The PDK used here is IHP SG13G2 with a modified .lib file: the timing, capacitance and power values were changed, while the .lef, .gds and wire RC files are unchanged. All results below are for the modified .lib, and differ from what the original PDK gives.

===== src/rtl/gshare_update_scheduler_if.sv =====
// Bundle between the branch-resolution sources (EXE branch units, LSU) and the gshare update
// scheduler. master = sources plus predictor side, slave = scheduler.
interface gshare_update_scheduler_if #(
    parameter int unsigned BHSR_WIDTH  = 8,
    parameter int unsigned PC_WIDTH    = 32,
    parameter int unsigned UPD_Q_DEPTH = 4
);
    localparam int unsigned QCW = $clog2(UPD_Q_DEPTH) + 1;

    logic                  br0_valid;
    logic                  br0_miss;
    logic                  br0_taken;
    logic [BHSR_WIDTH-1:0] br0_bhsr;
    logic [PC_WIDTH-1:0]   br0_pc;
    logic                  br1_valid;
    logic                  br1_miss;
    logic                  br1_taken;
    logic [BHSR_WIDTH-1:0] br1_bhsr;
    logic [PC_WIDTH-1:0]   br1_pc;
    logic                  store_set_violation;
    logic                  branch_miss_first;
    logic [BHSR_WIDTH-1:0] lsu_bhsr;

    logic                  out_cond_valid;
    logic                  out_miss_prediction;
    logic                  out_taken;
    logic [BHSR_WIDTH-1:0] out_bhsr;
    logic [PC_WIDTH-1:0]   out_addr;
    logic                  out_ssv;
    logic                  out_bmf;
    logic [BHSR_WIDTH-1:0] out_lsu_bhsr;
    logic [QCW-1:0]        q_count;

    modport master (
        output br0_valid, br0_miss, br0_taken, br0_bhsr, br0_pc,
        output br1_valid, br1_miss, br1_taken, br1_bhsr, br1_pc,
        output store_set_violation, branch_miss_first, lsu_bhsr,
        input  out_cond_valid, out_miss_prediction, out_taken, out_bhsr, out_addr,
        input  out_ssv, out_bmf, out_lsu_bhsr, q_count
    );

    modport slave (
        input  br0_valid, br0_miss, br0_taken, br0_bhsr, br0_pc,
        input  br1_valid, br1_miss, br1_taken, br1_bhsr, br1_pc,
        input  store_set_violation, branch_miss_first, lsu_bhsr,
        output out_cond_valid, out_miss_prediction, out_taken, out_bhsr, out_addr,
        output out_ssv, out_bmf, out_lsu_bhsr, q_count
    );
endinterface


===== src/rtl/gshare_update_scheduler.sv =====
// Serialises up to two resolved branches per cycle onto the single gshare update port.
// Mispredictions bypass a small in-order training queue. Optional counters: GSHARE_UPD_STATS_EN.
module gshare_update_scheduler #(
    parameter int unsigned BHSR_WIDTH  = 8,
    parameter int unsigned PC_WIDTH    = 32,
    parameter int unsigned UPD_Q_DEPTH = 4,
    parameter int unsigned CNT_WIDTH   = 16
) (
    input logic                        clk,
    input logic                        rst,
    gshare_update_scheduler_if.slave   bus
`ifdef GSHARE_UPD_STATS_EN
    ,
    output logic [CNT_WIDTH-1:0]       stat_enq_cnt,
    output logic [CNT_WIDTH-1:0]       stat_drop_cnt,
    output logic [CNT_WIDTH-1:0]       stat_bypass_cnt
`endif
);
    localparam int unsigned PTRW = $clog2(UPD_Q_DEPTH);
    localparam int unsigned QCW  = PTRW + 1;

    if (UPD_Q_DEPTH < 2 || (UPD_Q_DEPTH & (UPD_Q_DEPTH - 1)) != 0 || CNT_WIDTH < 1)
    begin : g_param_check
        $error("UPD_Q_DEPTH must be a power of 2 >= 2 and CNT_WIDTH >= 1");
    end

    typedef struct packed {
        logic                  taken;
        logic [BHSR_WIDTH-1:0] bhsr;
        logic [PC_WIDTH-1:0]   pc;
    } entry_t;

    entry_t            mem_q [UPD_Q_DEPTH];
    entry_t            mem_d [UPD_Q_DEPTH];
    logic [PTRW-1:0]   wr_ptr_q, wr_ptr_d;
    logic [PTRW-1:0]   rd_ptr_q, rd_ptr_d;
    logic [QCW-1:0]    count_q, count_d;

    logic              byp0, byp1, bypass;
    logic              el0, el1, push0, push1, pop;
    logic [QCW-1:0]    free;
    logic [PTRW-1:0]   wr1_ptr;
    entry_t            head;

    always_comb begin
        byp0   = bus.br0_valid & bus.br0_miss;
        byp1   = ~byp0 & bus.br1_valid & bus.br1_miss;
        bypass = byp0 | byp1;
        // br1 behind a mispredicted br0 is wrong-path and never trains
        el0    = bus.br0_valid & ~bus.br0_miss;
        el1    = bus.br1_valid & ~bus.br1_miss & ~byp0;
        free   = QCW'(UPD_Q_DEPTH) - count_q;
        if (free >= QCW'(2)) begin
            push0 = el0;
            push1 = el1;
        end else if (free == QCW'(1)) begin
            push0 = el0;
            push1 = el1 & ~el0;
        end else begin
            push0 = 1'b0;
            push1 = 1'b0;
        end
        pop     = ~bypass & (count_q != '0);
        head    = mem_q[rd_ptr_q];
        wr1_ptr = wr_ptr_q + PTRW'(push0);

        mem_d = mem_q;
        if (push0) mem_d[wr_ptr_q] = '{bus.br0_taken, bus.br0_bhsr, bus.br0_pc};
        if (push1) mem_d[wr1_ptr]  = '{bus.br1_taken, bus.br1_bhsr, bus.br1_pc};
        wr_ptr_d = wr1_ptr + PTRW'(push1);
        rd_ptr_d = rd_ptr_q + PTRW'(pop);
        count_d  = count_q + QCW'(push0) + QCW'(push1) - QCW'(pop);
    end

    always_ff @(posedge clk) begin
        if (rst) begin
            mem_q    <= '{default: '0};
            wr_ptr_q <= '0;
            rd_ptr_q <= '0;
            count_q  <= '0;
        end else begin
            mem_q    <= mem_d;
            wr_ptr_q <= wr_ptr_d;
            rd_ptr_q <= rd_ptr_d;
            count_q  <= count_d;
        end
    end

    always_comb begin
        bus.out_cond_valid      = 1'b0;
        bus.out_miss_prediction = 1'b0;
        bus.out_taken           = 1'b0;
        bus.out_bhsr            = '0;
        bus.out_addr            = '0;
        if (byp0) begin
            bus.out_cond_valid      = 1'b1;
            bus.out_miss_prediction = 1'b1;
            bus.out_taken           = bus.br0_taken;
            bus.out_bhsr            = bus.br0_bhsr;
            bus.out_addr            = bus.br0_pc;
        end else if (byp1) begin
            bus.out_cond_valid      = 1'b1;
            bus.out_miss_prediction = 1'b1;
            bus.out_taken           = bus.br1_taken;
            bus.out_bhsr            = bus.br1_bhsr;
            bus.out_addr            = bus.br1_pc;
        end else if (count_q != '0) begin
            bus.out_cond_valid = 1'b1;
            bus.out_taken      = head.taken;
            bus.out_bhsr       = head.bhsr;
            bus.out_addr       = head.pc;
        end
        bus.out_ssv      = bus.store_set_violation;
        bus.out_bmf      = bus.branch_miss_first;
        bus.out_lsu_bhsr = bus.lsu_bhsr;
        bus.q_count      = count_q;
    end

`ifdef GSHARE_UPD_STATS_EN
    logic [CNT_WIDTH-1:0] enq_cnt_q, enq_cnt_d;
    logic [CNT_WIDTH-1:0] drop_cnt_q, drop_cnt_d;
    logic [CNT_WIDTH-1:0] byp_cnt_q, byp_cnt_d;
    logic [1:0]           n_enq, n_drop;
    logic [CNT_WIDTH:0]   enq_sum, drop_sum, byp_sum;

    always_comb begin
        n_enq    = {1'b0, push0} + {1'b0, push1};
        n_drop   = ({1'b0, el0} + {1'b0, el1}) - n_enq;
        enq_sum  = {1'b0, enq_cnt_q} + (CNT_WIDTH + 1)'(n_enq);
        drop_sum = {1'b0, drop_cnt_q} + (CNT_WIDTH + 1)'(n_drop);
        byp_sum  = {1'b0, byp_cnt_q} + (CNT_WIDTH + 1)'(bypass);
        // saturate on carry-out
        enq_cnt_d  = enq_sum[CNT_WIDTH]  ? '1 : enq_sum[CNT_WIDTH-1:0];
        drop_cnt_d = drop_sum[CNT_WIDTH] ? '1 : drop_sum[CNT_WIDTH-1:0];
        byp_cnt_d  = byp_sum[CNT_WIDTH]  ? '1 : byp_sum[CNT_WIDTH-1:0];
    end

    always_ff @(posedge clk) begin
        if (rst) begin
            enq_cnt_q  <= '0;
            drop_cnt_q <= '0;
            byp_cnt_q  <= '0;
        end else begin
            enq_cnt_q  <= enq_cnt_d;
            drop_cnt_q <= drop_cnt_d;
            byp_cnt_q  <= byp_cnt_d;
        end
    end

    assign stat_enq_cnt    = enq_cnt_q;
    assign stat_drop_cnt   = drop_cnt_q;
    assign stat_bypass_cnt = byp_cnt_q;
`endif
endmodule


===== src/flat_wrapper.sv =====
// flat-port wrapper written by rule: the top's interface ports become plain ports
module gshare_update_scheduler_flat 
#(
    parameter int unsigned BHSR_WIDTH  = 8,
    parameter int unsigned PC_WIDTH    = 32,
    parameter int unsigned UPD_Q_DEPTH = 4,
    parameter int unsigned CNT_WIDTH   = 16
)
  (clk, rst, bus_br0_valid, bus_br0_miss, bus_br0_taken, bus_br0_bhsr, bus_br0_pc, bus_br1_valid, bus_br1_miss, bus_br1_taken, bus_br1_bhsr, bus_br1_pc, bus_store_set_violation, bus_branch_miss_first, bus_lsu_bhsr, bus_out_cond_valid, bus_out_miss_prediction, bus_out_taken, bus_out_bhsr, bus_out_addr, bus_out_ssv, bus_out_bmf, bus_out_lsu_bhsr, bus_q_count);
  gshare_update_scheduler_if #(.BHSR_WIDTH(BHSR_WIDTH), .PC_WIDTH(PC_WIDTH), .UPD_Q_DEPTH(UPD_Q_DEPTH)) bus_i ();
  input logic clk;
  input logic rst;
  input wire logic [$bits(bus_i.br0_valid)-1:0] bus_br0_valid;
  input wire logic [$bits(bus_i.br0_miss)-1:0] bus_br0_miss;
  input wire logic [$bits(bus_i.br0_taken)-1:0] bus_br0_taken;
  input wire logic [$bits(bus_i.br0_bhsr)-1:0] bus_br0_bhsr;
  input wire logic [$bits(bus_i.br0_pc)-1:0] bus_br0_pc;
  input wire logic [$bits(bus_i.br1_valid)-1:0] bus_br1_valid;
  input wire logic [$bits(bus_i.br1_miss)-1:0] bus_br1_miss;
  input wire logic [$bits(bus_i.br1_taken)-1:0] bus_br1_taken;
  input wire logic [$bits(bus_i.br1_bhsr)-1:0] bus_br1_bhsr;
  input wire logic [$bits(bus_i.br1_pc)-1:0] bus_br1_pc;
  input wire logic [$bits(bus_i.store_set_violation)-1:0] bus_store_set_violation;
  input wire logic [$bits(bus_i.branch_miss_first)-1:0] bus_branch_miss_first;
  input wire logic [$bits(bus_i.lsu_bhsr)-1:0] bus_lsu_bhsr;
  output wire logic [$bits(bus_i.out_cond_valid)-1:0] bus_out_cond_valid;
  output wire logic [$bits(bus_i.out_miss_prediction)-1:0] bus_out_miss_prediction;
  output wire logic [$bits(bus_i.out_taken)-1:0] bus_out_taken;
  output wire logic [$bits(bus_i.out_bhsr)-1:0] bus_out_bhsr;
  output wire logic [$bits(bus_i.out_addr)-1:0] bus_out_addr;
  output wire logic [$bits(bus_i.out_ssv)-1:0] bus_out_ssv;
  output wire logic [$bits(bus_i.out_bmf)-1:0] bus_out_bmf;
  output wire logic [$bits(bus_i.out_lsu_bhsr)-1:0] bus_out_lsu_bhsr;
  output wire logic [$bits(bus_i.q_count)-1:0] bus_q_count;
  assign bus_i.br0_valid = bus_br0_valid;
  assign bus_i.br0_miss = bus_br0_miss;
  assign bus_i.br0_taken = bus_br0_taken;
  assign bus_i.br0_bhsr = bus_br0_bhsr;
  assign bus_i.br0_pc = bus_br0_pc;
  assign bus_i.br1_valid = bus_br1_valid;
  assign bus_i.br1_miss = bus_br1_miss;
  assign bus_i.br1_taken = bus_br1_taken;
  assign bus_i.br1_bhsr = bus_br1_bhsr;
  assign bus_i.br1_pc = bus_br1_pc;
  assign bus_i.store_set_violation = bus_store_set_violation;
  assign bus_i.branch_miss_first = bus_branch_miss_first;
  assign bus_i.lsu_bhsr = bus_lsu_bhsr;
  assign bus_out_cond_valid = bus_i.out_cond_valid;
  assign bus_out_miss_prediction = bus_i.out_miss_prediction;
  assign bus_out_taken = bus_i.out_taken;
  assign bus_out_bhsr = bus_i.out_bhsr;
  assign bus_out_addr = bus_i.out_addr;
  assign bus_out_ssv = bus_i.out_ssv;
  assign bus_out_bmf = bus_i.out_bmf;
  assign bus_out_lsu_bhsr = bus_i.out_lsu_bhsr;
  assign bus_q_count = bus_i.q_count;
  gshare_update_scheduler #(.BHSR_WIDTH(BHSR_WIDTH), .PC_WIDTH(PC_WIDTH), .UPD_Q_DEPTH(UPD_Q_DEPTH), .CNT_WIDTH(CNT_WIDTH)) u_core (.clk(clk), .rst(rst), .bus(bus_i));
endmodule

===== config.mk =====
export PLATFORM = ihp-sg13g2
export DESIGN_NAME = gshare_update_scheduler_flat
export DESIGN_NICKNAME = d
export VERILOG_FILES = /design/src/rtl/gshare_update_scheduler_if.sv /design/src/rtl/gshare_update_scheduler.sv /design/src/flat_wrapper.sv
export SDC_FILE = /design/constraint.sdc
export NUM_CORES = 1
export LEC_CHECK = 0
export BUFFER_PORTS_ARGS = -buffer_cell sg13g2_buf_1
export CORE_MARGIN = 20
export CORE_UTILIZATION = 50
export DETAILED_ROUTE_END_ITERATION = 10
export LIB_FILES = /design/modified/sg13g2_stdcell_typ_1p20V_25C.lib
export PLACE_DENSITY = 0.72
export SETUP_SLACK_MARGIN = 0.4
export SLEW_MARGIN = 20
export SYNTH_ARGS = -nofsm -noshare
export SYNTH_HDL_FRONTEND = slang
export SYNTH_SLANG_ARGS = --single-unit

===== constraint.sdc =====
create_clock -name clk -period 1.4 [get_ports clk]
set_input_delay 0.07 -clock clk [delete_from_list [all_inputs] [get_ports clk]]
set_output_delay 0.07 -clock clk [all_outputs]
set_load 0.03 [all_outputs]

===== ihp-sg13g2_excerpts/config.mk =====
# Some lines of ihp-sg13g2/config.mk
# The design's config.mk overrides what is set with ?=.
export DONT_USE_CELLS += \
sg13g2_lgcp_1 \
sg13g2_sighold \
sg13g2_slgcp_1 \
sg13g2_dfrbp_2
export IO_PLACER_V ?= Metal2
export IO_PLACER_H ?= Metal3
export MIN_ROUTING_LAYER    ?= Metal2
export MAX_ROUTING_LAYER    ?= Metal5

===== ihp-sg13g2_excerpts/tech.lef =====
# Some lines of ihp-sg13g2/lef/sg13g2_tech.lef
LAYER Metal2
  TYPE ROUTING ;
  DIRECTION VERTICAL ;
  PITCH 0.48 ;
  WIDTH 0.20 ;
END Metal2
LAYER Metal3
  TYPE ROUTING ;
  DIRECTION HORIZONTAL ;
  PITCH 0.42 ;
  WIDTH 0.20 ;
END Metal3
LAYER Metal4
  TYPE ROUTING ;
  DIRECTION VERTICAL ;
  PITCH 0.48 ;
  WIDTH 0.20 ;
END Metal4
LAYER Metal5
  TYPE ROUTING ;
  DIRECTION HORIZONTAL ;
  PITCH 0.42 ;
  WIDTH 0.20 ;
END Metal5
# Some lines of ihp-sg13g2/lef/sg13g2_stdcell.lef
SITE CoreSite
  CLASS CORE ;
  SIZE 0.48 BY 3.78 ;
END CoreSite

===== ihp-sg13g2_excerpts/setRC.tcl =====
# Some lines of ihp-sg13g2/setRC.tcl
# Resistance in kohm and capacitance in pF, per um of wire. Final timing uses extracted values instead.
set_layer_rc -layer Metal2 -resistance 2.53519E-03 -capacitance 1.69121E-04
set_layer_rc -layer Metal3 -resistance 1.54329E-03 -capacitance 1.82832E-04
set_layer_rc -layer Metal4 -resistance 6.31424E-04 -capacitance 1.66454E-04
set_layer_rc -layer Metal5 -resistance 6.84051E-04 -capacitance 8.57431E-05
set_wire_rc -signal -resistance 2.07259E-03 -capacitance 1.73072E-04
set_wire_rc -clock -resistance 2.48603E-03 -capacitance 1.44812E-04

===== ihp-sg13g2_excerpts/modified/cells.lib =====
/* modified .lib (not the original values) */
/* An excerpt, not the whole library; the values are the modified ones that the flow read. It holds,
   for a selection of cell families, the type with the most instances after synthesis of run 1. Some
   cells of the worst setup path after layout of run 1 are included. Some of that path's arcs have
   their delay table, with only the index points near the path's slews and loads. Where several
   tables fit an arc's edges, the slowest sets its delay; tables that set no delay on this path are
   left out. The other tables are samples, cut to their first index points. Other cells, attributes
   and tables are omitted. */
/* /design/modified/sg13g2_stdcell_typ_1p20V_25C.lib (modified) */
library (sg13g2_stdcell_typ_1p20V_25C) {
  delay_model : table_lookup;
  capacitive_load_unit (1,pf);
  leakage_power_unit : "1pW";
  time_unit : "1ns";
  voltage_unit : "1V";
  nom_voltage : 1.2;
  power_lut_template (POWER_7x7ds1) {
    variable_1 : input_transition_time;
    variable_2 : total_output_net_capacitance;
  }
  lu_table_template (TIMING_DELAY_7x7ds1) {
    variable_1 : input_net_transition;
    variable_2 : total_output_net_capacitance;
  }
  power_lut_template (passive_POWER_7x1ds1) {
    variable_1 : input_transition_time;
  }
  cell (sg13g2_a22oi_1) {
    area : 10.8486;
    cell_leakage_power : 86.0963;
    pin (Y) {
      direction : "output";
      function : "!((A1*A2)+(B1*B2))";
      timing () {
        related_pin : "A1";
        timing_sense : negative_unate;
        timing_type : combinational;
        cell_rise (TIMING_DELAY_7x7ds1) {
          index_1 ("0.0186, 0.0966");
          index_2 ("0.001, 0.0234");
          values ( \
            "0.039475, 0.135452", \
            "0.0598804, 0.159765" \
          );
        }
      }
      internal_power () {
        related_pin : "B2";
        rise_power (POWER_7x7ds1) {
          index_1 ("0.0186, 0.0966");
          index_2 ("0.001, 0.0234, 0.039");
          values ( \
            "0.0030705, 0.00336044, 0.00334644", \
            "0.00275628, 0.00309213, 0.00316382" \
          );
        }
      }
    }
    pin (A1) {
      direction : "input";
      capacitance : 0.0022346;
    }
    pin (A2) {
      direction : "input";
      capacitance : 0.0022289;
    }
    pin (B1) {
      direction : "input";
      capacitance : 0.00218727;
    }
    pin (B2) {
      direction : "input";
      capacitance : 0.00217108;
    }
  }
  cell (sg13g2_and2_1) {
    area : 9.072;
    cell_leakage_power : 63.3006;
    pin (X) {
      direction : "output";
      function : "(A*B)";
      timing () {
        related_pin : "A";
        timing_sense : positive_unate;
        timing_type : combinational;
        cell_rise (TIMING_DELAY_7x7ds1) {
          index_1 ("0.0186, 0.0966");
          index_2 ("0.001, 0.0234, 0.039");
          values ( \
            "0.0603307, 0.122925, 0.162694", \
            "0.0896234, 0.153103, 0.192804" \
          );
        }
      }
    }
    pin (A) {
      direction : "input";
      capacitance : 0.0020849;
    }
    pin (B) {
      direction : "input";
      capacitance : 0.00207962;
    }
  }
  cell (sg13g2_buf_1) {
    area : 7.2576;
    cell_leakage_power : 89.3568;
    pin (X) {
      direction : "output";
      function : "A";
    }
    pin (A) {
      direction : "input";
      capacitance : 0.00210495;
    }
  }
  cell (sg13g2_buf_2) {
    area : 9.072;
    pin (X) {
      direction : "output";
      function : "A";
      timing () {
        related_pin : "A";
        timing_sense : positive_unate;
        timing_type : combinational;
        cell_fall (TIMING_DELAY_7x7ds1) {
          index_1 ("0.0186, 0.0966");
          index_2 ("0.001, 0.0468");
          values ( \
            "0.0451753, 0.0907003", \
            "0.0720232, 0.11851" \
          );
        }
      }
    }
    pin (A) {
      direction : "input";
      capacitance : 0.00243591;
    }
  }
  cell (sg13g2_buf_4) {
    area : 14.5152;
    pin (X) {
      direction : "output";
      function : "A";
      timing () {
        related_pin : "A";
        timing_sense : positive_unate;
        timing_type : combinational;
        cell_rise (TIMING_DELAY_7x7ds1) {
          index_1 ("0.0186, 0.0966, 0.174");
          index_2 ("0.001, 0.0936, 0.156");
          values ( \
            "0.0524384, 0.108389, 0.140966", \
            "0.0832959, 0.140122, 0.172529", \
            "0.105131, 0.163787, 0.196069" \
          );
        }
      }
    }
    pin (A) {
      direction : "input";
      capacitance : 0.003443;
    }
  }
  cell (sg13g2_dfrbpq_1) {
    area : 48.9888;
    cell_leakage_power : 326.73;
    pin (Q) {
      direction : "output";
      function : "IQ";
    }
    pin (CLK) {
      direction : "input";
      capacitance : 0.00216035;
      internal_power () {
        rise_power (passive_POWER_7x1ds1) {
          index_1 ("0.0186, 0.0966, 0.174");
          values ( \
            "0.0107154, 0.0103407, 0.0103663" \
          );
        }
      }
    }
    pin (D) {
      direction : "input";
      capacitance : 0.0011073;
    }
    pin (RESET_B) {
      direction : "input";
      capacitance : 0.00396759;
    }
    ff (IQ,IQN) {
      clear : "RESET_B'";
      clocked_on : "CLK";
      next_state : "D";
    }
  }
  cell (sg13g2_dfrbpq_2) {
    area : 50.8032;
    pin (Q) {
      direction : "output";
      function : "IQ";
      timing () {
        related_pin : "CLK";
        timing_sense : non_unate;
        timing_type : rising_edge;
        cell_rise (TIMING_DELAY_7x7ds1) {
          index_1 ("0.0186, 0.0966");
          index_2 ("0.001, 0.0468");
          values ( \
            "0.197625, 0.282309", \
            "0.241933, 0.326606" \
          );
        }
      }
    }
    pin (CLK) {
      direction : "input";
      capacitance : 0.00216767;
    }
    pin (D) {
      direction : "input";
      capacitance : 0.00111016;
    }
    pin (RESET_B) {
      direction : "input";
      capacitance : 0.00400196;
    }
    ff (IQ,IQN) {
      clear : "RESET_B'";
      clocked_on : "CLK";
      next_state : "D";
    }
  }
  cell (sg13g2_inv_1) {
    area : 5.4432;
    cell_leakage_power : 44.1022;
    pin (Y) {
      direction : "output";
      function : "!(A)";
      timing () {
        related_pin : "A";
        timing_sense : negative_unate;
        timing_type : combinational;
        cell_rise (TIMING_DELAY_7x7ds1) {
          index_1 ("0.0186, 0.0966");
          index_2 ("0.001, 0.0234");
          values ( \
            "0.0160405, 0.0662196", \
            "0.0310701, 0.0993556" \
          );
        }
      }
    }
    pin (A) {
      direction : "input";
      capacitance : 0.00220794;
    }
  }
  cell (sg13g2_mux2_1) {
    area : 18.144;
    cell_leakage_power : 184.754;
    pin (X) {
      direction : "output";
      function : "(!S*A0)+(S*A1)";
      internal_power () {
        related_pin : "S";
        rise_power (POWER_7x7ds1) {
          index_1 ("0.0186, 0.0966");
          index_2 ("0.001, 0.0234");
          values ( \
            "0.00907677, 0.00945737", \
            "0.00898543, 0.00934673" \
          );
        }
      }
    }
    pin (A0) {
      direction : "input";
      capacitance : 0.00214102;
    }
    pin (A1) {
      direction : "input";
      capacitance : 0.00222115;
    }
    pin (S) {
      direction : "input";
      capacitance : 0.00388874;
    }
  }
  cell (sg13g2_mux4_1) {
    area : 38.1024;
    pin (X) {
      direction : "output";
      function : "(A0*(!S0*!S1))+(A1*(S0*!S1))+(A2*(!S0*S1))+(A3*(S0*S1))";
      timing () {
        related_pin : "S0";
        timing_sense : negative_unate;
        timing_type : combinational;
        when : "(A2 * !A3 * S1)";
        cell_fall (TIMING_DELAY_7x7ds1) {
          index_1 ("0.0186, 0.0966");
          index_2 ("0.001, 0.0234");
          values ( \
            "0.185093, 0.26199", \
            "0.222707, 0.299469" \
          );
        }
      }
    }
    pin (A0) {
      direction : "input";
      capacitance : 0.00214245;
    }
    pin (A1) {
      direction : "input";
      capacitance : 0.002125;
    }
    pin (A2) {
      direction : "input";
      capacitance : 0.00214141;
    }
    pin (A3) {
      direction : "input";
      capacitance : 0.00218896;
    }
    pin (S0) {
      direction : "input";
      capacitance : 0.00635156;
    }
    pin (S1) {
      direction : "input";
      capacitance : 0.0038639;
    }
  }
  cell (sg13g2_nand2_1) {
    area : 7.2576;
    cell_leakage_power : 60.1217;
    pin (Y) {
      direction : "output";
      function : "!(A*B)";
      timing () {
        related_pin : "A";
        timing_sense : negative_unate;
        timing_type : combinational;
        cell_rise (TIMING_DELAY_7x7ds1) {
          index_1 ("0.0186, 0.0966, 0.174");
          index_2 ("0.001, 0.0234, 0.039");
          values ( \
            "0.0233995, 0.0894661, 0.133999", \
            "0.0450168, 0.133398, 0.17952", \
            "0.0558047, 0.168207, 0.219837" \
          );
        }
      }
    }
    pin (A) {
      direction : "input";
      capacitance : 0.00216445;
    }
    pin (B) {
      direction : "input";
      capacitance : 0.00223359;
    }
  }
  cell (sg13g2_nor2_1) {
    area : 7.2576;
    cell_leakage_power : 37.3156;
    pin (Y) {
      direction : "output";
      function : "!(A+B)";
      timing () {
        related_pin : "A";
        timing_sense : negative_unate;
        timing_type : combinational;
        cell_rise (TIMING_DELAY_7x7ds1) {
          index_1 ("0.0186, 0.0966, 0.174");
          index_2 ("0.001, 0.0234, 0.039");
          values ( \
            "0.0406895, 0.167729, 0.254815", \
            "0.0636423, 0.197919, 0.285297", \
            "0.076114, 0.22426, 0.312753" \
          );
        }
      }
    }
    pin (A) {
      direction : "input";
      capacitance : 0.00237173;
    }
    pin (B) {
      direction : "input";
      capacitance : 0.00227687;
    }
  }
  cell (sg13g2_o21ai_1) {
    area : 9.072;
    cell_leakage_power : 67.1192;
    pin (Y) {
      direction : "output";
      function : "!((A1+A2)*B1)";
      timing () {
        related_pin : "A1";
        timing_sense : negative_unate;
        timing_type : combinational;
        cell_fall (TIMING_DELAY_7x7ds1) {
          index_1 ("0.0186, 0.0966");
          index_2 ("0.001, 0.0234, 0.039");
          values ( \
            "0.0463427, 0.141384, 0.206096", \
            "0.0732122, 0.176555, 0.241735" \
          );
        }
      }
    }
    pin (A1) {
      direction : "input";
      capacitance : 0.00269724;
    }
    pin (A2) {
      direction : "input";
      capacitance : 0.00267248;
    }
    pin (B1) {
      direction : "input";
      capacitance : 0.0025677;
    }
  }
  cell (sg13g2_or3_1) {
    area : 12.7008;
    cell_leakage_power : 96.3192;
    pin (X) {
      direction : "output";
      function : "(A+B+C)";
      timing () {
        related_pin : "A";
        timing_sense : positive_unate;
        timing_type : combinational;
        cell_rise (TIMING_DELAY_7x7ds1) {
          index_1 ("0.0186, 0.0966");
          index_2 ("0.001, 0.0234, 0.039");
          values ( \
            "0.0497084, 0.101792, 0.135448", \
            "0.0811903, 0.133577, 0.167203" \
          );
        }
      }
    }
    pin (A) {
      direction : "input";
      capacitance : 0.00217915;
    }
    pin (B) {
      direction : "input";
      capacitance : 0.00212321;
    }
    pin (C) {
      direction : "input";
      capacitance : 0.00201859;
    }
  }
  cell (sg13g2_tiehi) {
    area : 7.2576;
    cell_leakage_power : 46.4529;
    pin (L_HI) {
      direction : "output";
      function : "1";
    }
  }
  cell (sg13g2_xnor2_1) {
    area : 14.5152;
    cell_leakage_power : 192.819;
    pin (Y) {
      direction : "output";
      function : "!(A^B)";
      timing () {
        related_pin : "A";
        timing_sense : non_unate;
        timing_type : combinational;
        cell_rise (TIMING_DELAY_7x7ds1) {
          index_1 ("0.0186, 0.0966");
          index_2 ("0.001, 0.0234");
          values ( \
            "0.0473246, 0.162181", \
            "0.0712859, 0.190167" \
          );
        }
      }
    }
    pin (A) {
      direction : "input";
      capacitance : 0.00562179;
    }
    pin (B) {
      direction : "input";
      capacitance : 0.00508831;
    }
  }
}

(results with the modified .lib)
==> Cells and area after synthesis of run 1, for the excerpt's cell types <==
{ "synth_cell_usage": {"columns": ["cell", "count", "area_um2"], "rows": [
  ["nor2_1", 174, 1262.8],
  ["dfrbpq_1", 171, 8377.1],
  ["a22oi_1", 124, 1345.2],
  ["nand2_1", 114, 827.4],
  ["mux2_1", 84, 1524.1],
  ["buf_1", 59, 428.2],
  ["o21ai_1", 46, 417.3],
  ["mux4_1", 41, 1562.2],
  ["buf_2", 28, 254.0],
  ["buf_4", 23, 333.8],
  ["inv_1", 20, 108.9],
  ["and2_1", 5, 45.4],
  ["xnor2_1", 4, 58.1],
  ["or3_1", 1, 12.7],
  ["tiehi", 1, 7.3],
  ["types not in the excerpt (19)", 219, 2915.7],
  ["all cells", 1114, 19480.2]
]} }

==> Cell delays on the worst setup path of the routed design of run 1 <==
With extracted wires. A load is pins plus wire; the timer also models wire resistance, so a delay can differ from the table's value at that load.
{ "layout_path_start": {"kind": "register to output", "launch_clk_at_ns": 0.2510} }
{ "layout_arcs": {"columns": ["cell", "arc", "edges", "wire_delay_in_ns", "input_slew_ns", "fanout", "output_load_pF", "cell_delay_ns", "out_arrival_ns"], "rows": [
  ["dfrbpq_2", "CLK -> Q", "rise -> rise", 0.0000, 0.0186, 2, 0.0162, 0.2256, 0.4766],
  ["buf_4", "A -> X", "rise -> rise", 0.0002, 0.0539, 3, 0.0456, 0.0929, 0.5696],
  ["buf_4", "A -> X", "rise -> rise", 0.0013, 0.0451, 4, 0.0575, 0.0967, 0.6676],
  ["mux4_1", "S0 -> X", "rise -> fall", 0.0010, 0.0534, 1, 0.0158, 0.2523, 0.9209],
  ["inv_1", "A -> Y", "fall -> rise", 0.0004, 0.0744, 1, 0.0121, 0.0578, 0.9791],
  ["o21ai_1", "A1 -> Y", "rise -> fall", 0.0002, 0.0505, 1, 0.0082, 0.0891, 1.0684],
  ["buf_2", "A -> X", "fall -> fall", 0.0001, 0.0674, 1, 0.0376, 0.0982, 1.1668]
]} }
{ "layout_path_end": {"arrival_ns": 1.1676, "t_required_ns": 1.3300, "path_slack_ns": 0.1624} }

(results with the modified .lib)
==> results of run 1 <==
==> cells by family (layout without fill, tap and decap cells) <==
kind of cell              Yosys count  in the layout  synth area share, %
AOI/OAI and AO/OA                 260            260                 13.3
xor gates and xnor gates            7              7                0.522
buffers and inverters             147            486                 7.94
DFF                               171            171                 43.0
muxes                             125            125                 15.8
other                               1            171               0.0373
and+or+nand+nor                   403            403                 19.3
==> per-layer routing <==
metal	part of all wire [%]	up-vias	GRT usage (%)
Metal3	43	419	18.8
Metal1	-	4988	-
Metal2	52	4921	28.0
Metal5	0.080	-	0
Metal4	4.9	6	0.109
==> critical path, delay by kind of cell (launching register included) <==
family,cells,cell delay (ps)
AO/OA/AOI/OAI,1,90
buffers and inverters,4,350
flip-flops,1,230
multiplexers,1,250
==> power groups by stage <==
stage / clock, W / sequential, W / combinational, W
2_1_floorplan: 0 / 0.00698 / 0.00244
3_3_place_gp: 0 / 0.00703 / 0.00301
3_5_place_dp: 0 / 0.00704 / 0.00305
4_1_cts: 0.00405 / 0.00698 / 0.00348
5_1_grt: 0.00430 / 0.00702 / 0.00420
6_report: 0.00408 / 0.00700 / 0.00398
==> layout by cell type, fill, tap and decap left out, types with 82 or more instances in the layout <==
master      n
a22oi_1   124
buf_1     185
buf_2      82
buf_8      90
dfrbpq_1  165
mux2_1     84
nand2_2    88
nor2_2    119
nor3_2     87
tiehi     171
==> final timing paths <==
| check | startpoint | end | slack (ps) |
|---|---|---|---|
| max | u_core.rd_ptr_q[0] | bus_out_bhsr[0] | 160 |
| min | bus_br1_bhsr[0] | u_core.mem_q[114] | 20 |
| max reg2reg | u_core.bus.q_count[0] | u_core.mem_q[35] | 160 |
| min reg2reg | u_core.mem_q[92] | u_core.mem_q[92] | 300 |
==> sequential cells by signal, summed over array words and instances, names as in the netlist <==
register	cells
u_core.mem_q	164
u_core.bus.q_count	3
u_core.rd_ptr_q	2
u_core.wr_ptr_q	2
==> metrics by stage <==
step | cells | power, W | cell area (µm²) | utilization, %
3_3_place_gp | 1446 | 0.0100 | 22200 | 58.4
4_1_cts | 1593 | 0.0145 | 26000 | 68.6
3_5_place_dp | 1446 | 0.0101 | 22200 | 58.4
2_1_floorplan | 1284 | 0.00942 | 21600 | -
6_report | 1623 | 0.0151 | 27800 | 73.2
5_1_grt | 1623 | 0.0155 | 27800 | 73.2
==> cell type report <==
| class | instances | area [µm²] |
|---|---|---|
| repair buffers | 405 | 5890 |
| clock inverters | 11 | 59.9 |
| fillers | 1511 | 10200 |
| clock buffers | 50 | 1510 |
| tie cells | 171 | 1240 |
| inverters | 20 | 111 |
| flip-flops and latches | 171 | 8390 |
| multi-input cells | 795 | 10600 |
==> repair_timing <==
action / 4_1_cts / 5_1_grt
hold buffers: 21 / 0
pin swaps: 20 / 83
setup endpoints to repair: 211 / 212
endpoints found under the hold margin: 25 / 0
resized for setup: 233 / 192
setup buffers: 65 / 30
==> summary.md, run 1 <==
| Metric | Value |
|---|---|
| Dominant cell type by area after synthesis | dfrbpq_1 |
| First-pass GRT wire length | 74,900 µm |
| Final min period | 1240 ps |
| Failing checks | max-fanout violations |
| CP max stage cell | mux4_1 |
| Initial Utilization | 51.4% |
| Synth Cell Area | 19,500 µm² |
| Max Buffers Root-to-Sink | 3 |
| Max Clk Rate | 808 MHz |
| Placer Congestion | 0.519 |
| Max-fanout violation count | 1 |
| Worst-skew pair later-pin latency | 260 ps |
| Max Slew Vio Count | 0 |
| GRT Total Usage | 11.5% |
| Vias in the first global route | 10,282 |
| Largest net degree at the start of global routing | 17 |
| Seq pwr share | 46.5% |
| Worst Tran Pin Value | 218 ps |
| Crit-path max cell delay | 250 ps |
| # DRC | 0 |
| Final setup margin | 162 ps |
| Wl on Metal2 | 27,600 µm |
| Tap Cells | 0 |
| Metal3 WL | 22,500 µm |
| Crit-path cells | buf_4 -> buf_4 -> mux4_1 -> inv_1 -> o21ai_1 -> buf_2 |
| Pre-CTS WS | 102 ps |
| Number of diodes | 0 |
| # clock sinks | 171 |
| Post-Syn Instances | 1,114 |
| Final period util | 88.4% |
| Crit-path most repeated cell | buf_4 |
| Routed vias | 10,334 |
| Drt wl/cell | 32.5 µm |
| Netlist cell types | 34 |
| Clock Tree Root | buf_8 |
| Area added between synthesis and finish | 42.5% |
| Post-detail-place hpwl | 35,400 µm |
| Clock-pin slew on the worst setup and hold paths | 20 ps |
| Synth Register Bits | 171 |
| Die Wd | 237 µm |
| Metal4 WL | 2610 µm |
| Crit path kind | flop to primary output |
| Worst hold margin | 19.5 ps |
| Total Nets Final | 1,711 |
| Max Fanout on Critical Path | 4 |
| Final ANT Viol Nets | 0 |
| Die Y | 237 µm |
| Final WL | 52,800 µm |
| Register area share after synthesis | 43.0% |
| Router iterations before antenna repair | 4 |
| Leakage | 693 nW |
| Post-route setup TNS | 0 ps |
| Final setup fails | 0 |
| Clock power frac | 27.1% |
| Vias per cell | 6.37 |
| Top-count cell post-synth | nor2_1 |
| Top Ports | 154 |
| Inserted Clock Buffers | 49 |
| Sw power | 0.00345 W |
| Initial DRC count | 665 |
| Worst Path Required | 1330 ps |
| PD cells | 542 nW/µm² |
| Peak supply drop | 13.0 mV |
| Sw Ratio | 22.9% |
| Pint | 0.0116 W |
| Ys Warns | 1 |
| Main area contributors after synthesis | dfrbpq_1, mux4_1, mux2_1 |
| Max cap viols | 0 |
| Status | complete, but fails checks |
| Critical path arrival | 1170 ps |
| Ys flop type | dfrbpq_1 |
| Final global-route overflow total | 0 |
| Clock Skew | 11.3 ps |
| Worst r2r path cells | 13 |
| Top-area cell type share of the netlist area | 43.0% |
| Core area | 37,900 µm² |
| Hold crit path type | primary input to flop |
| CTS tree | done |
| Initial antenna violation count | 0 |
| H-tree depth | 5 |
| Setup crit start kind | flop |
| Unrepaired setup endpoints after global routing | true |
| Share of layout cells above drive strength 1 | 37.0% |
| Slew Limit Headroom | 91.3% |
| Kind of end point of the critical path | primary output |
| Worst hold path depth | 3 |
| Die area | 56,400 µm² |
| Port bufs | 133 |
| Standard-cell row count | 51 |
| Mean Syn Cell Area | 17.5 µm² |
| Final hold vios | 0 |
| Comb pwr share | 26.4% |
| Top post-synthesis cells by count | nor2_1, dfrbpq_1, a22oi_1 |
Note: power is estimated with default switching activity, not from simulation.
==> run 2: changes to the inputs <==
Settings changed: CAP_MARGIN from default to 20, REMOVE_ABC_BUFFERS from default to 1.
(results with the modified .lib)
==> run 2 against run 1 <==
  * The flow still finishes with violations (max-fanout violations)
  * Cell count rose by 1.5%
  * Non-clock buffer count grew 26
  * Count of clock-buffer cells in the layout is 1 lower
  * Core utilization grew 0.85 points
  * Highest routed layer unchanged
  * Maximum frequency is 3.1% lower
  * Largest power group unchanged
==> summary.md, run 2 (synthesis gave the netlist of run 1 again) <==
| Metric | Value |
|---|---|
| Worst Path Required | 1510 ps |
| Post-detail-place hpwl | 35,300 µm |
| Final WL | 57,500 µm |
| Peak supply drop | 10.7 mV |
| Slew Limit Headroom | 91.8% |
| Clock-pin slew on the worst setup and hold paths | 20 ps |
| Top Ports | 154 |
| Final global-route overflow total | 0 |
| Max Buffers Root-to-Sink | 3 |
| Die Wd | 237 µm |
| Crit path kind | flop to flop |
| Metal4 WL | 5290 µm |
| Status | complete, but fails checks |
| Final setup margin | 123 ps |
| Vias in the first global route | 10,419 |
| Number of diodes | 0 |
| Setup slack, reg-to-reg | 120 ps |
| Max cap viols | 0 |
| Placer Congestion | 0.520 |
| Kind of end point of the critical path | flop |
| Failing checks | max-fanout violations |
| Drt wl/cell | 34.9 µm |
| Final hold vios | 0 |
| Setup crit start kind | flop |
| GRT Total Usage | 11.9% |
| Initial antenna violation count | 0 |
| Pwr Total | 0.0155 W |
| Die area | 56,400 µm² |
| Unrepaired setup endpoints after global routing | true |
| First-pass GRT wire length | 77,100 µm |
| Initial DRC count | 1,155 |
| Largest net degree at the start of global routing | 17 |
| Clock Skew | 5.59 ps |
| Max Slew Vio Count | 0 |
| Vias per cell | 6.66 |
| Tap Cells | 0 |
| Worst-skew pair later-pin latency | 260 ps |
| Max Fanout on Critical Path | 7 |
| Area added between synthesis and finish | 44.2% |
| # clock sinks | 171 |
| Initial Utilization | 51.4% |
| Total Nets Final | 1,737 |
| CTS tree | done |
| Final min period | 1280 ps |
| H-tree depth | 5 |
| Port bufs | 133 |
| # DRC | 0 |
| Wl on Metal2 | 29,000 µm |
| Commonest non-fill, non-tap cell in the layout | buf_1 |
| Max-fanout violation count | 1 |
| Core area | 37,900 µm² |
| Final ANT Viol Nets | 0 |
| Pre-CTS WS | 31.3 ps |
| Hold crit path type | primary input to flop |
| Most flops, register | u_core.mem_q |
| Leakage | 687 nW |
| Die Y | 237 µm |
| Metal3 WL | 23,200 µm |
| PD cells | 552 nW/µm² |
| Router iterations before antenna repair | 5 |
| Clock Tree Root | buf_8 |
| Routed vias | 10,979 |
| Standard-cell row count | 51 |
| Most frequent cells in the layout | buf_1, tiehi, dfrbpq_1, a22oi_1, nor2_2 |
| Inserted Clock Buffers | 49 |
| Critical path arrival | 1380 ps |
| Share of layout cells above drive strength 1 | 35.7% |
| Fillers | 1,448 |
| Final setup fails | 0 |
| Max Clk Rate | 783 MHz |
| Largest register FFs | 164 |
| Worst Tran Pin Value | 207 ps |
| Final period util | 91.2% |
-- run 2: cell types whose count changed in the layout (fill, tap and decap cells not counted), sizes merged --
cell,previous run,this run
dlygate4sd3,21,32
buf,434,448
-- run 2: stage by stage --
| stage | util (%) | TNS, ps | cells | hold WS [ps] | instance area [µm²] |
|---|---|---|---|---|---|
| 2_1_floorplan | - | -150270 | 1157 | 123 | 19300 |
| 3_3_place_gp | 56.9 | 0 | 1452 | 140 | 21600 |
| 3_5_place_dp | 56.9 | 0 | 1452 | 140 | 21600 |
| 4_1_cts | 70.0 | 0 | 1607 | 0.118 | 26500 |
| 5_1_grt | 74.0 | 0 | 1648 | 2.25 | 28100 |
| 6_report | 74.0 | 0 | 1648 | 17.7 | 28100 |
-- run 2: cell type report --
type                       instances  area, µm²  share of cell area [%]
multi-input combinational        795      10600                    37.7
sequential                       171       8390                    29.9
timing repair buffer             431       6190                    22.0
clock buffer                      49       1500                    5.35
tie                              171       1240                    4.42
inverter                          20        112                   0.400
clock inverter                    11       59.9                   0.213
-- run 2: what timing repair did --
item / in CTS / in global routing
setup buffers: 63 / 41
hold buffers: 32 / 0
pin swaps: 94 / 149
hold endpoints to repair: 36 / 0
setup endpoints to repair: 212 / 211
resized for setup: 412 / 187
-- run 2: power breakdown --
| part | total, W | switching (W) | internal [W] |
|---|---|---|---|
| logic | 0.00437 | 0.00191 | 0.00247 |
| registers | 0.00700 | 0.000132 | 0.00686 |
| clock network | 0.00414 | 0.00162 | 0.00252 |
-- run 2: metal layers --
metal	share of wire (%)	global-route usage (%)
Metal5	0.056	0
Metal4	9.2	0.569
Metal3	40	18.3
Metal2	50	30.0
-- run 2: worst paths after layout --
check / from / endpoint / depth (start not counted)
setup / recovery: u_core.bus.q_count[2] / u_core.mem_q[22] / 10
hold / removal: bus_br1_pc[2] / u_core.mem_q[43] / 3
setup reg to reg: u_core.bus.q_count[2] / u_core.mem_q[22] / 10
hold reg to reg: u_core.mem_q[25] / u_core.mem_q[25] / 2
-- run 2: critical path: stages, from the launching register on --
cell and delay, ps:
dfrbpq_2 230, buf_1 100, a221oi_1 150, buf_1 80, and4_2 180, buf_2 80
buf_8 50, buf_8 50, buf_16 50, a22oi_1 60, a21oi_1 80
==> run 3: changes to the inputs <==
Settings changed: ABC_AREA from default to 1, PLACE_DENSITY 0.72 to 0.71.
(results with the modified .lib)
==> run 3 against run 2 <==
  * The run still ends with max-fanout violations unresolved
  * Via count up 11%
  * Cell count up 20%
  * Clock power about the same
  * Combinational power up 9.6%
  * Critical endpoint is now u_core.mem_q[12]
  * Largest power group unchanged
  * Highest routed layer unchanged
==> summary.md, run 3 <==
| Metric | Value |
|---|---|
| Cell Count Post-Placement | 1,788 |
| Kind of end point of the critical path | flop |
| Final ANT Viol Nets | 0 |
| Top Ports | 154 |
| Final core occ | 74.4% |
| Setup crit start kind | flop |
| CP max stage cell | dfrbpq_2 |
| H-tree depth | 5 |
| Post-detail-place hpwl | 37,000 µm |
| Post-Syn Instances | 1,430 |
| Max Slew Vio Count | 0 |
| Placer Congestion | 0.533 |
| Peak supply drop | 13.1 mV |
| Pint | 0.0119 W |
| Most flops, register | u_core.mem_q |
| Max Clk Rate | 773 MHz |
| Vias per cell | 6.20 |
| Sw power | 0.00426 W |
| Main area contributors after synthesis | dfrbpq_1, a21oi_1, a22oi_1 |
| Clock power frac | 25.6% |
| Sw Ratio | 26.4% |
| Synth Cell Area | 20,000 µm² |
| Max cap viols | 0 |
| Fin area | 29,200 µm² |
| WP buf/inv | 5 |
| Mean Syn Cell Area | 14.0 µm² |
| Initial DRC count | 910 |
| Pre-CTS WS | 61.4 ps |
| RR Endpoint | u_core.mem_q[12] |
| Crit path kind | flop to flop |
| Status | complete, but fails checks |
| First-pass GRT wire length | 80,100 µm |
| Final global-route overflow total | 0 |
| Tap Cells | 0 |
| Port bufs | 133 |
| Crit path max-delay family | buffers and inverters |
| Slew Limit Headroom | 89.8% |
| Failing checks | max-fanout violations |
| Most frequent cells in the layout | a21oi_2, buf_1, inv_1, tiehi, dfrbpq_1 |
| Register area share after synthesis | 41.8% |
| Unrepaired setup endpoints after global routing | true |
| Final setup fails | 0 |
| Die Wd | 240 µm |
| Worst Setup EP | u_core.mem_q[12] |
| Top-area cell type share of the netlist area | 41.8% |
| Critical Path Start | u_core.bus.q_count[1] |
| Clock Tree Root | buf_8 |
| Critical path arrival | 1420 ps |
| Final hold vios | 0 |
| Final min period | 1290 ps |
| Standard-cell row count | 52 |
| Initial antenna violation count | 0 |
| Core area | 39,200 µm² |
| Netlist cell types | 24 |
| Share of layout cells above drive strength 1 | 32.1% |
| Final period util | 92.4% |
| GRT Total Usage | 11.7% |
| CP Depth | 12 |
| Hold crit path type | primary input to flop |
| Ys flop type | dfrbpq_1 |
| Crit-path cells | nor2_2 -> a21oi_2 -> xnor2_1 -> buf_2 -> nand2_2 -> nor2_2 -> buf_1 -> buf_2 -> buf_8 -> buf_2 -> a22oi_1 -> a21oi_2 |
| Router iterations before antenna repair | 5 |
| Crit-path max cell delay | 240 ps |
| Routed vias | 12,227 |
| Top-count cell post-synth | a21oi_1 |
| Post-DP Area | 22,200 µm² |
| Synth Register Bits | 171 |
| Worst r2r path cells | 12 |
| Die area | 57,700 µm² |
| Inserted Clock Buffers | 49 |
| Number of diodes | 0 |
| Metal4 WL | 4120 µm |
| Comb pwr share | 29.8% |
| Worst hold path depth | 3 |
| Clock-pin slew on the worst setup and hold paths | 20 ps |
| CTS tree | done |
| Initial Utilization | 51.0% |
| Max-fanout violation count | 1 |
| Drt wl/cell | 28.4 µm |
| Dominant cell type by area after synthesis | dfrbpq_1 |
| Clock Skew | 25.7 ps |
| # clock sinks | 171 |
| Ys Warns | 1 |
| Final WL | 55,900 µm |
| Final setup margin | 107 ps |
| Worst Tran Pin Value | 257 ps |
| Crit-path most repeated cell | buf_2 |
| Commonest non-fill, non-tap cell in the layout | a21oi_2 |
| Setup slack, reg-to-reg | 110 ps |
| Area added between synthesis and finish | 45.8% |
| Worst Path Required | 1530 ps |
| Seq pwr share | 44.7% |
| Wl on Metal2 | 28,000 µm |
| Max Fanout on Critical Path | 6 |
| Max Buffers Root-to-Sink | 3 |
| # DRC | 0 |
| Final non-filler cell total | 1,971 |
| Metal3 WL | 23,800 µm |
| Worst-skew pair later-pin latency | 270 ps |
| Worst hold margin | 8.63 ps |
| PD cells | 552 nW/µm² |
| Vias in the first global route | 11,775 |
| Die Y | 240 µm |
| Leakage | 700 nW |
| Top post-synthesis cells by count | a21oi_1, dfrbpq_1, inv_1 |
| Total Nets Final | 2,060 |
| RR Startpoint | u_core.bus.q_count[1] |
| Largest register FFs | 164 |
| Largest net degree at the start of global routing | 17 |
run 3: worst min-delay path, cell delays in order:
cell and delay (ps):
buf_1 60, a22oi_1 60, a21oi_2 40
run 3: stage by stage:
stage                     setup TNS [ps]  total power [W]
after floorplan                  -138590          0.00876
after global placement                 0          0.00982
after detailed placement               0          0.00989
after CTS                              0           0.0151
after global routing                   0           0.0167
final                                  0           0.0161
run 3: logic make-up after synthesis:
| group | share of synthesized area [%] |
|---|---|
| compound gates | 32.9 |
| xor+xnor | 0.363 |
| buf+inv | 12.2 |
| flops | 41.8 |
| other cells | 0.0363 |
| simple gates | 12.6 |
run 3: how the worst min path moves through the flow:
| stage | slack, ps | start | end |
|---|---|---|---|
| floorplan | 120 | rst | u_core.mem_q[0] |
| global placement | 140 | bus_store_set_violation | bus_out_ssv |
| detailed placement | 140 | bus_store_set_violation | bus_out_ssv |
| CTS | 0.8 | bus_br0_pc[1] | u_core.mem_q[83] |
| global route | -50 | bus_br0_pc[6] | u_core.mem_q[6] |
| finish | 9 | bus_br0_pc[23] | u_core.mem_q[105] |
run 3: area by class of cell:
cell class,instances,area (µm²)
tie cells,171,1240
clock buffers,49,1500
repair buffers,450,6970
flip-flops and latches,171,8390
multi-input cells,947,10000
inverters,172,989
fillers,1568,10100
clock inverters,11,59.9
run 3: layer usage:
metal | up-vias | GRT usage, % | part of all wire [%]
Metal2 | 5652 | 28.9 | 50
Metal3 | 652 | 18.6 | 43
Metal1 | 5913 | - | -
Metal4 | 10 | 0.662 | 7.4
Metal5 | - | 0 | 0.064
run 3: power by group through the flow:
stage	combinational, W	clock, W	sequential, W
CTS	0.00390	0.00406	0.00718
global placement	0.00260	0	0.00721
global route	0.00515	0.00433	0.00722
floorplan	0.00151	0	0.00725
finish	0.00479	0.00412	0.00720
detailed placement	0.00266	0	0.00722
run 3: repair_timing:
item,in CTS,in global routing
setup buffers,68,32
setup endpoints to repair,210,211
pin swaps,94,112
resized for setup,443,157
hold buffers,17,6
endpoints found under the hold margin,21,8
